==> src/rtl/pp_dma_pkg.sv <==
// Shared definitions for the SD-sector-to-memory DMA engine: FSM encoding,
// default sector size and small decode helpers.
package pp_dma_pkg;

    localparam int SECTOR_BYTES_DEF = 512;

    localparam logic [2:0] ST_IDLE = 3'd0;
    localparam logic [2:0] ST_REQ  = 3'd1;
    localparam logic [2:0] ST_RECV = 3'd2;
    localparam logic [2:0] ST_NEXT = 3'd3;
    localparam logic [2:0] ST_DONE = 3'd4;

    function automatic logic is_busy_state(input logic [2:0] st);
        return (st == ST_REQ) || (st == ST_RECV) || (st == ST_NEXT);
    endfunction

    function automatic logic [31:0] word_align(input logic [31:0] a);
        return {a[31:2], 2'b00};
    endfunction

endpackage

==> src/rtl/pp_dma_packer.sv <==
// Collects four SD bytes little-endian into one word and holds the write
// request stable until the memory side accepts it.
module pp_dma_packer
    import pp_dma_pkg::*;
(
    input  logic        clk,
    input  logic        rst,
    input  logic        take,
    input  logic [1:0]  lane,
    input  logic [7:0]  byte_in,
    input  logic        mem_ready,
    output logic        mem_wr,
    output logic [31:0] mem_wdata,
    output logic        word_done
);

    logic [23:0] acc;

    assign word_done = mem_wr & mem_ready;

    // A take on lane 3 never coincides with a pending word: the top drops
    // sd_byte_ready while mem_wr is high.
    always_ff @(posedge clk) begin
        if (!rst) begin
            acc       <= '0;
            mem_wr    <= 1'b0;
            mem_wdata <= '0;
        end else begin
            if (word_done) begin
                mem_wr <= 1'b0;
            end
            if (take) begin
                case (lane)
                    2'd0: acc[7:0]   <= byte_in;
                    2'd1: acc[15:8]  <= byte_in;
                    2'd2: acc[23:16] <= byte_in;
                    default: begin
                        mem_wdata <= {byte_in, acc};
                        mem_wr    <= 1'b1;
                    end
                endcase
            end
        end
    end

endmodule

==> src/rtl/pp_sd_dma.sv <==
// SD sector read DMA: requests consecutive sectors, packs the incoming byte
// stream into words and writes them to contiguous memory addresses.
//
// state | meaning
// IDLE  | waiting for a dma_en rising edge
// REQ   | sd_rd_req high, waiting for sd_rd_ack
// RECV  | accepting sector bytes and writing packed words
// NEXT  | one cycle: advance sector number, decrement remaining count
// DONE  | dma_done high until dma_en is low
module pp_sd_dma
    import pp_dma_pkg::*;
#(
    parameter int SECTOR_BYTES = SECTOR_BYTES_DEF
)
(
    input  logic        clk,
    input  logic        rst,
    input  logic        dma_en,
    input  logic [31:0] sd_addr,
    input  logic [31:0] sd_counts,
    input  logic [31:0] dest_addr,
    output logic        sd_rd_req,
    output logic [31:0] sd_rd_sector,
    input  logic        sd_rd_ack,
    input  logic [7:0]  sd_byte,
    input  logic        sd_byte_valid,
    output logic        sd_byte_ready,
    output logic        mem_wr,
    output logic [31:0] mem_addr,
    output logic [31:0] mem_wdata,
    input  logic        mem_ready,
    output logic        dma_busy,
    output logic        dma_done
);

    localparam int CW = $clog2(SECTOR_BYTES);
    localparam logic [CW-1:0] LAST_BYTE = CW'(SECTOR_BYTES - 1);
    localparam logic [CW-1:0] CNT_ONE   = CW'(1);

    logic [2:0]    state;
    logic          en_q;
    logic [31:0]   sector;
    logic [31:0]   remaining;
    logic [31:0]   rem_dec;
    logic [CW-1:0] byte_cnt;
    logic          bytes_done;
    logic          start;
    logic          take;
    logic          word_done;
    logic          dest_lsb_unused;

    assign dest_lsb_unused = ^dest_addr[1:0];

    assign start         = dma_en & ~en_q & (state == ST_IDLE);
    assign sd_byte_ready = (state == ST_RECV) & ~mem_wr & ~bytes_done;
    assign take          = sd_byte_valid & sd_byte_ready;
    assign rem_dec       = remaining - 32'd1;

    assign sd_rd_req    = (state == ST_REQ);
    assign sd_rd_sector = sector;
    assign dma_busy     = is_busy_state(state);
    assign dma_done     = (state == ST_DONE);

    pp_dma_packer u_packer (
        .clk       (clk),
        .rst       (rst),
        .take      (take),
        .lane      (byte_cnt[1:0]),
        .byte_in   (sd_byte),
        .mem_ready (mem_ready),
        .mem_wr    (mem_wr),
        .mem_wdata (mem_wdata),
        .word_done (word_done)
    );

    always_ff @(posedge clk) begin
        if (!rst) begin
            state      <= ST_IDLE;
            en_q       <= 1'b0;
            sector     <= '0;
            remaining  <= '0;
            mem_addr   <= '0;
            byte_cnt   <= '0;
            bytes_done <= 1'b0;
        end else begin
            en_q <= dma_en;

            if (word_done) begin
                mem_addr <= mem_addr + 32'd4;
            end

            // The byte counter wraps at the sector end; bytes_done remembers
            // that the whole sector arrived while its last word drains.
            if (take) begin
                if (byte_cnt == LAST_BYTE) begin
                    byte_cnt   <= '0;
                    bytes_done <= 1'b1;
                end else begin
                    byte_cnt <= byte_cnt + CNT_ONE;
                end
            end

            case (state)
                ST_IDLE: begin
                    if (start) begin
                        sector     <= sd_addr;
                        remaining  <= sd_counts;
                        mem_addr   <= word_align(dest_addr);
                        byte_cnt   <= '0;
                        bytes_done <= 1'b0;
                        state      <= (sd_counts == 32'd0) ? ST_DONE : ST_REQ;
                    end
                end
                ST_REQ: begin
                    if (sd_rd_ack) begin
                        state <= ST_RECV;
                    end
                end
                ST_RECV: begin
                    if (bytes_done && word_done) begin
                        bytes_done <= 1'b0;
                        state      <= ST_NEXT;
                    end
                end
                ST_NEXT: begin
                    sector    <= sector + 32'd1;
                    remaining <= rem_dec;
                    state     <= (rem_dec != 32'd0) ? ST_REQ : ST_DONE;
                end
                ST_DONE: begin
                    if (!dma_en) begin
                        state <= ST_IDLE;
                    end
                end
                default: state <= ST_IDLE;
            endcase
        end
    end

endmodule
==> config.mk <==
export PLATFORM = ihp-sg13g2
export DESIGN_NAME = pp_sd_dma
export DESIGN_NICKNAME = d
export VERILOG_FILES = /design/src/rtl/pp_dma_pkg.sv /design/src/rtl/pp_dma_packer.sv /design/src/rtl/pp_sd_dma.sv
export SDC_FILE = /design/constraint.sdc
export NUM_CORES = 1
export LEC_CHECK = 0
export BUFFER_PORTS_ARGS = -buffer_cell sg13g2_buf_2
export CAP_MARGIN = 20
export CORE_AREA = 18 18 210 213
export DETAILED_ROUTE_END_ITERATION = 12
export DIE_AREA = 0 0 228 231
export PLACE_DENSITY = 0.76
export SLEW_MARGIN = 30
export SYNTH_ARGS = -nofsm -noshare
export SYNTH_HDL_FRONTEND = slang
export SYNTH_SLANG_ARGS = --single-unit
==> constraint.sdc <==
create_clock -name clk -period 2.03 [get_ports clk]
set_input_delay 0.203 -clock clk [delete_from_list [all_inputs] [get_ports clk]]
set_output_delay 0.203 -clock clk [all_outputs]
set_load 0.005 [all_outputs]
-- Word level (Yosys, flattened, before mapping)
Cells that the tools add are included.
Widths: inputs -> output; s select.
- add/sub/neg operators: 4
- equal/unequal tests: 11
- mux-type cells: 26
- bitwise logic cells: 10
- reductions and logical operators: 15
- operator list (kind ; count):
    $mux 32 ; 5
    $pmux 32 s2 ; 2
    $mux 9 ; 4
    $add 32x1->32 const B ; 1
    $add 32x3->32 const B ; 1
    $logic_not 32->1 ; 1
    $reduce_bool 32->1 ; 1
    $sub 32x1->32 const B ; 1
    $mux 3 ; 6
    $pmux 3 s5 ; 1
    $reduce_and 2->1 ; 5
    $add 9x1->9 const B ; 1
    $eq 9x9->1 const B ; 1
    $mux 1 ; 7
    $and 1x1->1 ; 6
    $eq 3x2->1 const B ; 2
    $ne 2x1->1 const B ; 2
    $ne 2x2->1 const B ; 2
    $not 1->1 ; 4
    $reduce_and 4->1 ; 1
    $eq 3x1->1 const B ; 1
    $eq 3x3->1 const B ; 1
    $logic_not 3->1 ; 1
    $reduce_or 3->1 ; 1
    7 further kinds ; 8
- flip-flop bits (word level): 167
- input port bits: 110
- output and inout bits: 101
- word-level logic and storage cells: 78

-- Longest topological paths before layout
Gate-level depths: netlist of run 1.
- depth in word-level cells: 7
- mapped depth: 10
- gate-level depth less buffers: 6

-- Hierarchy
From an unflattened synthesis of run 1, not the netlist that was laid out.
- cell total of the unflattened synthesis: 1067
- area total of the unflattened synthesis: 16856.2 um2
- by module, submodules not included (module ; times used ; cells each ; area each (um2) ; sequential area each (um2)):
    pp_sd_dma ; 1 ; 829 ; 12398.2 ; 5290.8
    pp_dma_packer ; 1 ; 238 ; 4458.0 ; 2792.4

-- Worst setup path after synthesis of run 1
No wires, ideal clock.
- kind: reg2reg
- start point: register u_packer.mem_wr
- end point: register mem_addr[31]
- setup time: 0.128 ns
- arrival: 1.243 ns
- required time: 1.902 ns
- slack: 0.658 ns
- cell stages (with the launch flop): 9
- path buffers: 2
- clock period less this slack: 1.372 ns
- path through: dfrbpq_1 -> buf_8 -> nand4_1 -> nor4_2 -> buf_8 -> nand4_1 -> nor3_2 -> xnor2_1 -> a21oi_1
- cells in the longest elaborated chain, start to end: 4
- RTL lines (element ; line ; text):
    start, declared ; pp_dma_packer.sv:12 ; output logic mem_wr,
    start signal, assigned ; pp_dma_packer.sv:26 ; mem_wr <= 1'b0;
    start signal, assigned ; pp_dma_packer.sv:30 ; mem_wr <= 1'b0;
    start signal, assigned ; pp_dma_packer.sv:39 ; mem_wr <= 1'b1;
    $and 1x1->1 * ; pp_dma_packer.sv:19 ; assign word_done = mem_wr & mem_ready;
    $mux 32 * ; pp_sd_dma.sv:88 ; if (word_done) begin
    $mux 32 ; pp_sd_dma.sv:105 ; if (start) begin
    $mux 32 * ; pp_sd_dma.sv:103 ; case (state)
    end signal, assigned ; pp_sd_dma.sv:89 ; mem_addr <= mem_addr + 32'd4;
    end signal, assigned ; pp_sd_dma.sv:108 ; mem_addr <= word_align(dest_addr);
    end, declared ; pp_sd_dma.sv:29 ; output logic [31:0] mem_addr,
Every way passes the cells marked *; elsewhere a longest branch is shown, timed or not.
A chain may end at the register's enable or synchronous reset.

-- Worst setup path after layout of run 1
- start point: register state[1]
- end point: register remaining[30]
- cells in the longest elaborated chain, start to end: 4
- elaborated cells on any way between the ends: 7
- classes of those cells: eq/ne (2); mux (1); bitwise (1); reduce/logical (3)
- RTL lines (element ; line ; text):
    start, declared ; pp_sd_dma.sv:40 ; logic [2:0] state;
    start signal, assigned ; pp_sd_dma.sv:111 ; state <= (sd_counts == 32'd0) ? ST_DONE : ST_REQ;
    start signal, assigned ; pp_sd_dma.sv:128 ; state <= (rem_dec != 32'd0) ? ST_REQ : ST_DONE;
    $logic_not 3->1 ; pp_sd_dma.sv:54, pp_sd_dma.sv:103 ;
    $and 1x1->1 ; pp_sd_dma.sv:54 ; assign start = dma_en & ~en_q & (state == ST_IDLE);
    $ne 2x2->1 (no line) ; n/a ;
    $reduce_and 2->1 (no line) ; n/a ;
    end signal, assigned ; pp_sd_dma.sv:107 ; remaining <= sd_counts;
    end signal, assigned ; pp_sd_dma.sv:127 ; remaining <= rem_dec;
    end, declared ; pp_sd_dma.sv:43 ; logic [31:0] remaining;
Parallel ways exist; a longest one is shown, timed or not.

==> results of run 1 <==
==> synth_stat cells <==
library cell,n,area share
nand3b_1,6,0.0046
or2_1,5,0.0028
and2_1,10,0.0055
a21o_1,4,0.0031
buf_4,6,0.0053
mux2_1,5,0.0055
nand2b_1,25,0.014
xnor2_1,28,0.025
dfrbpq_1,165,0.49
inv_1,26,0.0086
and3_1,10,0.0077
nand3_1,50,0.028
nor3_1,41,0.023
a21oi_1,143,0.079
nor2b_1,9,0.0050
and4_1,4,0.0035
o21ai_1,63,0.035
or4_1,5,0.0044
buf_8,3,0.0043
nor3_2,7,0.0070
nand2_1,148,0.065
a22oi_1,19,0.013
nand4_1,22,0.015
nor2b_2,1,0.00077
or3_1,7,0.0054
tielo,1,0.00044
a221oi_1,22,0.019
tiehi,1,0.00044
xor2_1,17,0.015
buf_2,23,0.013
nor4_1,18,0.012
nor2_1,93,0.041
buf_1,55,0.024
nor2_2,3,0.0020
nor4_2,8,0.011
==> flip-flops by register name, summed over array words and instances, names as in the netlist <==
register	flops
u_packer.mem_wdata	32
u_packer.acc	24
state	3
u_packer.mem_wr	1
bytes_done	1
mem_addr	30
remaining	32
byte_cnt	9
en_q	1
sd_rd_sector	32
==> area by class of cell <==
cell class | instances | area, um2
tie | 167 | 1210
fill | 2055 | 15900
multi-input combinational | 773 | 7400
inverter | 26 | 142
timing repair buffer | 306 | 2690
sequential | 165 | 8080
clock buffer | 49 | 1500
clock inverter | 5 | 27.2
==> worst max-delay path: stages, from the launching register on <==
cell and delay, ps:
dfrbpq_1 270, nand3b_1 400, buf_4 200, nor4_2 320, nor2b_2 220, a21oi_1 80
nor2b_1 80
==> power groups by stage <==
stage	registers (mW)	clock network [mW]	logic (mW)
2_1_floorplan	5.05	0	0.943
3_3_place_gp	5.11	0	1.41
3_5_place_dp	5.13	0	1.43
4_1_cts	5.09	3.48	1.45
5_1_grt	5.13	3.63	1.62
6_report	5.10	3.43	1.47
==> metrics by stage <==
stage / util / setup slack [ps]
final: 0.570 / 347
after global routing: 0.570 / 180
after CTS: 0.570 / 355
after detailed placement: 0.527 / 389
after global placement: 0.526 / 407
after floorplan: - / 658
==> cell families after synthesis <==
logic type | after synthesis | share of synthesized area
AND/OR/NAND/NOR | 472 | 0.257
AO/OA/AOI/OAI | 251 | 0.149
flip-flops | 165 | 0.493
buffers and inverters | 113 | 0.0553
XOR/XNOR | 45 | 0.0398
multiplexers | 5 | 0.00553
other | 2 | 0.000885
==> per-layer routing <==
metal	vias to the layer above	share of wire
Metal5	-	0.00039
Metal4	4	0.039
Metal3	217	0.45
Metal2	3883	0.51
Metal1	4508	-
==> how the worst max path moves through the flow <==
stage / startpoint / to / slack (ps) / cells after the start
2_1_floorplan: u_packer.mem_wr / mem_addr[31] / 660 / 8
3_3_place_gp: state[1] / remaining[17] / 410 / 7
3_5_place_dp: u_packer.mem_wr / u_packer.mem_wdata[18] / 390 / 8
4_1_cts: state[1] / remaining[30] / 350 / 6
5_1_grt: u_packer.mem_wr / u_packer.mem_wdata[12] / 180 / 8
6_report: state[1] / remaining[30] / 350 / 6
==> results by group, run 1 <==
Power and ir drop
  • Pint: between 7 and 8 mW
  • Sw Ratio: 0.219
  • Pwr/cell area: ~470 nW/um2
  • Max VDD drop: approximately 16000 uV
  • Reg power frac: 0.510
  • Leakage: around 1100 nW
  • Switching power: between 2 and 2.5 mW
  • Clk network pwr share: 0.343
  • Total Power: 10.0 mW
  • Comb pwr share: 0.147

Placed design
  • HPWL after detailed placement: between 30000 and 40000 um
  • IO Port Bufs: 206
  • GPL Wtd Cong: 0.533
  • Placed cell area: 19400 um2
  • Cell Count Post-Placement: approximately 1400

Floorplan
  • Die Footprint: ~53000 um2
  • Initial Util: 0.444
  • IO Count: roughly 210
  • Die width: roughly 230 um
  • Die height: ~230 um
  • Core Area: ~37000 um2
  • Tap Count: 0
  • Row cnt: slightly above 50

Synth
  • Cell variety after synth: 35
  • Flop and latch count out of synthesis: about 170
  • Post-synthesis sequential area ratio: 0.493
  • Syn Area/Cell: 15.6 um2
  • Post-Synthesis Cells: ~1100
  • Syn. warnings: 1
  • Synthesized area: 16400 um2

Global routing
  • Global-route wire length before repair: between 50000 and 60000 um
  • Initial antenna violation count: 0
  • Total track usage: 0.0959
  • GRT Residual Overflow: 0
  • Largest net degree at the start of global routing: 17
  • GR peak layer: Metal2
  • GR Util Metal3: 0.152
  • Metal4 Use GR: 0.00530
  • Vias in the first global route: between 8000 and 9000
  • Metal2 layer usage reported by global route: 0.234

Run status
  • Failing checks: max-fanout violations
  • Status: finished with violations

STA
  • Max-fanout violation count: 1
  • Fin crit period: about 1700 ps
  • Sum Neg Setup Slack: 0 ps
  • RSZ-0062 raised after global routing: false
  • Worst-Margin Slew: around 400 ps
  • Max Freq: around 590 MHz
  • Max Slew Vio Count: 0
  • Hold Slack: roughly 27 ps
  • Rel. slew slack: 0.839
  • Worst Skew: a little over 6 ps
  • Final hold viol count: 0
  • Final period util: 0.829
  • Final setup viols: 0

Detailed routing
  • Drt wl/cell: 25.8 um
  • DRT Metal2 WL: between 15000 and 20000 um
  • Vias per std cell: between 5 and 6
  • Wire length on Metal4: about 1500 um
  • Iteration-0 DRC count of the detailed router: between 600 and 700
  • Router iterations before antenna repair: 4
  • Metal3 WL post-DR: between 15000 and 20000 um
  • Vias: between 8000 and 9000
  • Drt drc: 0
  • ANT nets after route: 0
  • Final WL: just under 40000 um

CTS
  • CTS clock-pin slew for the worst setup and hold paths: about 30 ps
  • CTS buffer count: 49
  • H-tree depth: 5
  • CTS resizes: 0
  • Clock root buffer master: buf_8
  • CTS tree: done
  • Clock Latency Late Sink: about 370 ps
  • CTS max path bufs: 3
  • Post-CTS Setup Bufs: 0
  • Sink Count: ~170
  • Post-CTS Hold Buffers: 5

Layout
  • Nets: ~1600
  • Non-Filler Instances: around 1500
  • Syn-to-layout area delta: 28.3%
  • Share of layout cells above drive strength 1: 0.191
  • Commonest non-fill, non-tap cells in the layout: 214 x buf_2, 165 x dfrbpq_1, 165 x tiehi, 148 x nand2_1, 143 x a21oi_1
  • Inserted Diodes: 0
  • Commonest non-fill, non-tap cell in the layout: buf_2
  • Fin area: around 21000 um2

Worst setup path
  • CP Launch Type: flip-flop
  • WP data arrival: around 1900 ps
  • CP max FO: 8
  • Required @ worst endpoint: 2280 ps
  • Worst R2R Start: state[1]
  • Reg2Reg Setup Slack: around 350 ps
  • CP Capture Type: flip-flop
  • Setup CP Type: flip-flop to flip-flop
  • R2R depth: 6
  • Critical R2R Capture: remaining[30]

Run
  • Max-Cap Viols: 0

Worst hold path
  • Hold Path Class: input pin to flip-flop
  • WHS Endpoint: sd_rd_sector[14]
  • Hold Startpoint: sd_addr[14]
  • Hold Crit Depth: 3
Power figures use the tool's default switching activity.
==> inputs of run 2 (changes only) <==
--- a/config.mk
+++ b/config.mk
@@ -10,7 +10,7 @@
 export CORE_AREA = 18 18 210 213
 export DETAILED_ROUTE_END_ITERATION = 12
 export DIE_AREA = 0 0 228 231
-export PLACE_DENSITY = 0.76
+export PLACE_DENSITY = 0.79
 export SLEW_MARGIN = 30
 export SYNTH_ARGS = -nofsm -noshare
 export SYNTH_HDL_FRONTEND = slang
==> constraint.sdc (replaced) <==
create_clock -name clk -period 1.5 [get_ports clk]
set_input_delay 0.15 -clock clk [delete_from_list [all_inputs] [get_ports clk]]
set_output_delay 0.15 -clock clk [all_outputs]
set_load 0.005 [all_outputs]
==> results by group, run 2 (same netlist as run 1, synthesis figures left out) <==
Global routing
  • Vias in the first global route: 9298
  • Global-route wire length before repair: around 64000 um
  • Initial antenna violation count: 0
  • GRT Residual Overflow: 0
  • Largest net degree at the start of global routing: 17
  • Total track usage: 0.104

Floorplan
  • Tap Count: 0
  • IO Count: 211
  • Die Footprint: 52700 um2
  • Initial Util: 0.444
  • Die height: approximately 230 um
  • Die width: between 200 and 250 um
  • Row cnt: 51
  • Core Area: ~37000 um2

CTS
  • H-tree depth: 5
  • Sink Count: 165
  • CTS max path bufs: 3
  • CTS tree: done
  • CTS buffer count: 49
  • Clock root buffer master: buf_8
  • Clock Latency Late Sink: between 300 and 400 ps
  • CTS clock-pin slew for the worst setup and hold paths: roughly 30 ps

Placed design
  • IO Port Bufs: 206
  • HPWL after detailed placement: around 31000 um
  • Cell Count Post-Placement: between 1000 and 1500
  • GPL Wtd Cong: around 0.53

STA
  • Worst Skew: between 7 and 8 ps
  • Final period util: 0.975
  • Final setup viols: 0
  • Max Slew Vio Count: 0
  • Max Freq: 684 MHz
  • Max-fanout violation count: 1
  • Fin crit period: between 1000 and 1500 ps
  • Rel. slew slack: 0.868
  • Worst-Margin Slew: roughly 330 ps
  • Final hold viol count: 0
  • Sum Neg Setup Slack: 0 ps

Detailed routing
  • Drt wl/cell: 26.3 um
  • DRT Metal2 WL: 22300 um
  • ANT nets after route: 0
  • Metal3 WL post-DR: 17800 um
  • Vias: ~9400
  • Final WL: around 42000 um
  • Top Metal Used: Metal4
  • Router iterations before antenna repair: 5
  • Wire length on Metal4: approximately 2100 um
  • Drt drc: 0
  • Vias per std cell: 5.82
  • Iteration-0 DRC count of the detailed router: between 700 and 800

Worst setup path
  • Required @ worst endpoint: around 1800 ps
  • Worst R2R Start: mem_addr[2]
  • Setup CP Type: flip-flop to flip-flop
  • Critical path, cell by cell: nand4_1, nor4_2, buf_2, nand4_1, buf_2, nor2_1, xnor2_1, a21oi_1
  • CP Capture Type: flip-flop
  • Slowest library cell on the worst path: nand4_1
  • Max incr delay on CP: roughly 230 ps
  • WP data arrival: 1710 ps
  • Reg2Reg Setup Slack: 40 ps
  • R2R depth: 8
  • CP Launch Type: flip-flop
  • Critical R2R Capture: mem_addr[30]
  • CP max FO: 5

Worst hold path
  • Hold Startpoint: sd_counts[22]
  • WHS Endpoint: remaining[22]
  • Hold Path Class: input pin to flip-flop
  • Hold Crit Depth: 3

Layout
  • Fill count: ~1900
  • Commonest non-fill, non-tap cell in the layout: buf_2
  • Share of layout cells above drive strength 1: 0.199
  • Nets: 1716
  • Non-Filler Instances: ~1600
  • Syn-to-layout area delta: 38.6%
  • Inserted Diodes: 0
  • Commonest non-fill, non-tap cells in the layout: 231 x buf_2, 165 x tiehi, 164 x dfrbpq_1, 148 x nand2_1, 143 x a21oi_1

Power and ir drop
  • Leakage: between 1000 and 1500 nW
  • Pwr/cell area: about 610 nW/um2
  • Max VDD drop: between 15000 and 20000 uV
  • Total Power: 13.9 mW

Run status
  • Failing checks: max-fanout violations
  • Status: finished with violations

Run
  • Max-Cap Viols: 0
run 2: cell types whose count changed in the layout (fill, tap and decap cells not counted), sizes merged:
cell,before,now
dlygate4sd3,5,73
buf,350,400
run 2: final cells by class:
cell class | instances | area (um2) | area share
tie | 167 | 1210 | 0.0533
timing repair buffer | 424 | 4320 | 0.190
clock buffer | 49 | 1500 | 0.0662
clock inverter | 5 | 27.2 | 0.00120
sequential | 165 | 8080 | 0.356
multi-input combinational | 773 | 7440 | 0.327
inverter | 26 | 142 | 0.00623
run 2: repair_timing:
action,CTS,global route
hold buffers,72,1
endpoints found under the hold margin,93,1
endpoints found under the setup margin,1,93
setup buffers,0,12
resized for setup,1,12
pin swaps,0,8
run 2: report_power, final:
group	internal (mW)	total, mW	switching, mW
logic	1.05	2.33	1.29
registers	6.57	6.87	0.298
clock network	3.17	4.67	1.50
run 2: worst max-delay path by stage:
stage	startpoint	to	slack [ps]
2_1_floorplan	u_packer.mem_wr	mem_addr[31]	130
3_3_place_gp	state[0]	sd_rd_sector[2]	2
3_5_place_dp	state[0]	sd_rd_sector[2]	-30
4_1_cts	sd_rd_sector[3]	sd_rd_sector[28]	2
5_1_grt	mem_addr[2]	mem_addr[29]	-60
6_report	mem_addr[2]	mem_addr[30]	40
run 2: layer usage:
metal | GRT usage | up-vias
Metal1 | - | 4744
Metal2 | 0.263 | 4291
Metal3 | 0.157 | 336
Metal4 | 0.00652 | 0
Metal5 | 0 | -
run 2: metrics by stage:
step	area [um2]	hold slack, ps	utilization	worst slack, ps
2_1_floorplan	17600	237	-	128
3_3_place_gp	19800	284	0.537	1.88
3_5_place_dp	19800	287	0.537	-33.1
4_1_cts	22500	0.950	0.611	1.60
5_1_grt	22700	3.60	0.616	-63.0
6_report	22700	23.3	0.616	37.7
run 2: critical path: cells and delay by family (launching register included):
family | cells | cell delay (ps)
buf+inv | 2 | 270
simple gates | 4 | 640
flops | 1 | 220
compound gates | 1 | 80
xor+xnor | 1 | 130
==> inputs of run 3 (changes only) <==
--- a/config.mk
+++ b/config.mk
@@ -5,7 +5,7 @@
 export SDC_FILE = /design/constraint.sdc
 export NUM_CORES = 1
 export LEC_CHECK = 0
-export BUFFER_PORTS_ARGS = -buffer_cell sg13g2_buf_2
+export BUFFER_PORTS_ARGS = -buffer_cell sg13g2_buf_4
 export CAP_MARGIN = 20
 export CORE_AREA = 18 18 210 213
 export DETAILED_ROUTE_END_ITERATION = 12
==> results by group, run 3 (same netlist as run 1, synthesis figures left out) <==
Worst setup path
  • CP Launch Type: flip-flop
  • Required @ worst endpoint: roughly 1700 ps
  • CP Capture Type: flip-flop
  • Setup CP Type: flip-flop to flip-flop
  • Reg2Reg Setup Slack: approximately 100 ps
  • Worst R2R Start: sd_rd_sector[16]
  • Critical R2R Capture: sd_rd_sector[29]
  • R2R depth: 6
  • CP max FO: 3
  • WP data arrival: ~1600 ps

Floorplan
  • Die Footprint: around 53000 um2
  • Tap Count: 0
  • Initial Util: 0.444
  • IO Count: between 200 and 250
  • Die height: 231 um
  • Core Area: between 30000 and 40000 um2
  • Row cnt: between 50 and 60
  • Die width: 228 um

Layout
  • Nets: approximately 1700
  • Inserted Diodes: 0
  • Non-Filler Instances: 1615
  • Share of layout cells above drive strength 1: 0.195
  • Syn-to-layout area delta: 45.2%
  • Final core utilization: 0.645
  • Fin area: 23800 um2
  • Fill count: ~1800
  • Commonest non-fill, non-tap cells in the layout: 215 x buf_4, 165 x tiehi, 162 x dfrbpq_1, 148 x nand2_1, 143 x a21oi_1
  • Commonest non-fill, non-tap cell in the layout: buf_4

Global routing
  • Initial antenna violation count: 0
  • GRT Residual Overflow: 0
  • Largest net degree at the start of global routing: 17
  • Global-route wire length before repair: about 65000 um
  • Total track usage: 0.105
  • Vias in the first global route: about 9300

STA
  • Max Slew Vio Count: 0
  • Sum Neg Setup Slack: 0 ps
  • Final period util: 0.931
  • Max-fanout violation count: 1
  • Worst Skew: a little over 8 ps
  • Final hold viol count: 0
  • Max Freq: about 720 MHz
  • Hold Slack: 12.0 ps
  • Setup ws final: 103 ps
  • Fin crit period: 1400 ps
  • Worst-Margin Slew: between 200 and 300 ps
  • RSZ-0062 raised after global routing: true
  • Rel. slew slack: 0.881
  • Final setup viols: 0

Detailed routing
  • Final WL: ~43000 um
  • Iteration-0 DRC count of the detailed router: roughly 600
  • Vias: 9355
  • Drt drc: 0
  • ANT nets after route: 0
  • Router iterations before antenna repair: 5
  • Drt wl/cell: between 20 and 30 um
  • Vias per std cell: about 5.8

Power and ir drop
  • Pwr/cell area: about 590 nW/um2
  • Total Power: about 14 mW
  • Leakage: roughly 1000 nW
  • Max VDD drop: about 14000 uV

Placed design
  • IO Port Bufs: between 200 and 250
  • HPWL after detailed placement: approximately 32000 um
  • Worst slack at placement: 32.9 ps
  • Placed cell area: approximately 21000 um2
  • GPL Wtd Cong: between 0.5 and 0.6
  • Cell Count Post-Placement: ~1500

CTS
  • Sink Count: between 150 and 200
  • Clock Latency Late Sink: approximately 370 ps
  • CTS max path bufs: 3
  • CTS tree: done
  • Clock root buffer master: buf_8
  • CTS clock-pin slew for the worst setup and hold paths: approximately 30 ps
  • H-tree depth: 5
  • CTS buffer count: 49

Run
  • Max-Cap Viols: 0

Worst hold path
  • Hold Crit Depth: 3
  • WHS Endpoint: remaining[23]
  • Hold Startpoint: sd_counts[23]
  • Hold Path Class: input pin to flip-flop

Run status
  • Failing checks: max-fanout violations
  • Status: finished with violations
## run 3: cell types whose count changed in the layout (fill, tap and decap cells not counted), sizes merged
cell	delta
buf	+6
## run 3: worst max path at each step
stage | cells after the start | end | from | slack (ps)
floorplan | 8 | mem_addr[31] | u_packer.mem_wr | 130
global placement | 8 | u_packer.mem_wdata[27] | u_packer.mem_wr | 60
detailed placement | 8 | u_packer.mem_wdata[3] | u_packer.mem_wr | 30
CTS | 8 | remaining[16] | state[1] | 20
global route | 6 | mem_addr[29] | u_packer.mem_wr | -20
finish | 6 | sd_rd_sector[29] | sd_rd_sector[16] | 100
## run 3: timing repair
item | CTS | global route
hold buffers | 72 | 1
endpoints found under the setup margin | 0 | 60
resized for setup | 0 | 19
setup buffers | 0 | 12
hold endpoints to repair | 97 | 1
## run 3: critical path: stages (launching register included)
cell and delay, ps:
dfrbpq_1 180, nand3_1 140, or4_1 290, nor4_2 180, nand4_1 170, xnor2_1 140
a221oi_1 150
## run 3: area by class of cell
cell class | instances | area, um2 | area share
Multi-Input combinational cell | 773 | 7420 | 0.311
Timing Repair Buffer | 430 | 5430 | 0.228
Tie cell | 167 | 1210 | 0.0509
Clock buffer | 49 | 1500 | 0.0631
Inverter | 26 | 142 | 0.00594
Sequential cell | 165 | 8090 | 0.340
Clock inverter | 5 | 27.2 | 0.00114
## run 3: metal layers
metal   routed length [um]  GRT usage  up-vias
Metal5                  19          0        -
Metal1                   -          -     4748
Metal4                2000    0.00293        6
Metal3               18000      0.157      327
Metal2               22600      0.273     4274
## run 3: where the power goes
group	switching [mW]	internal, mW	total (mW)
clock network	1.50	3.17	4.67
logic	1.31	1.20	2.51
registers	0.312	6.57	6.88
total	3.12	10.9	14.1
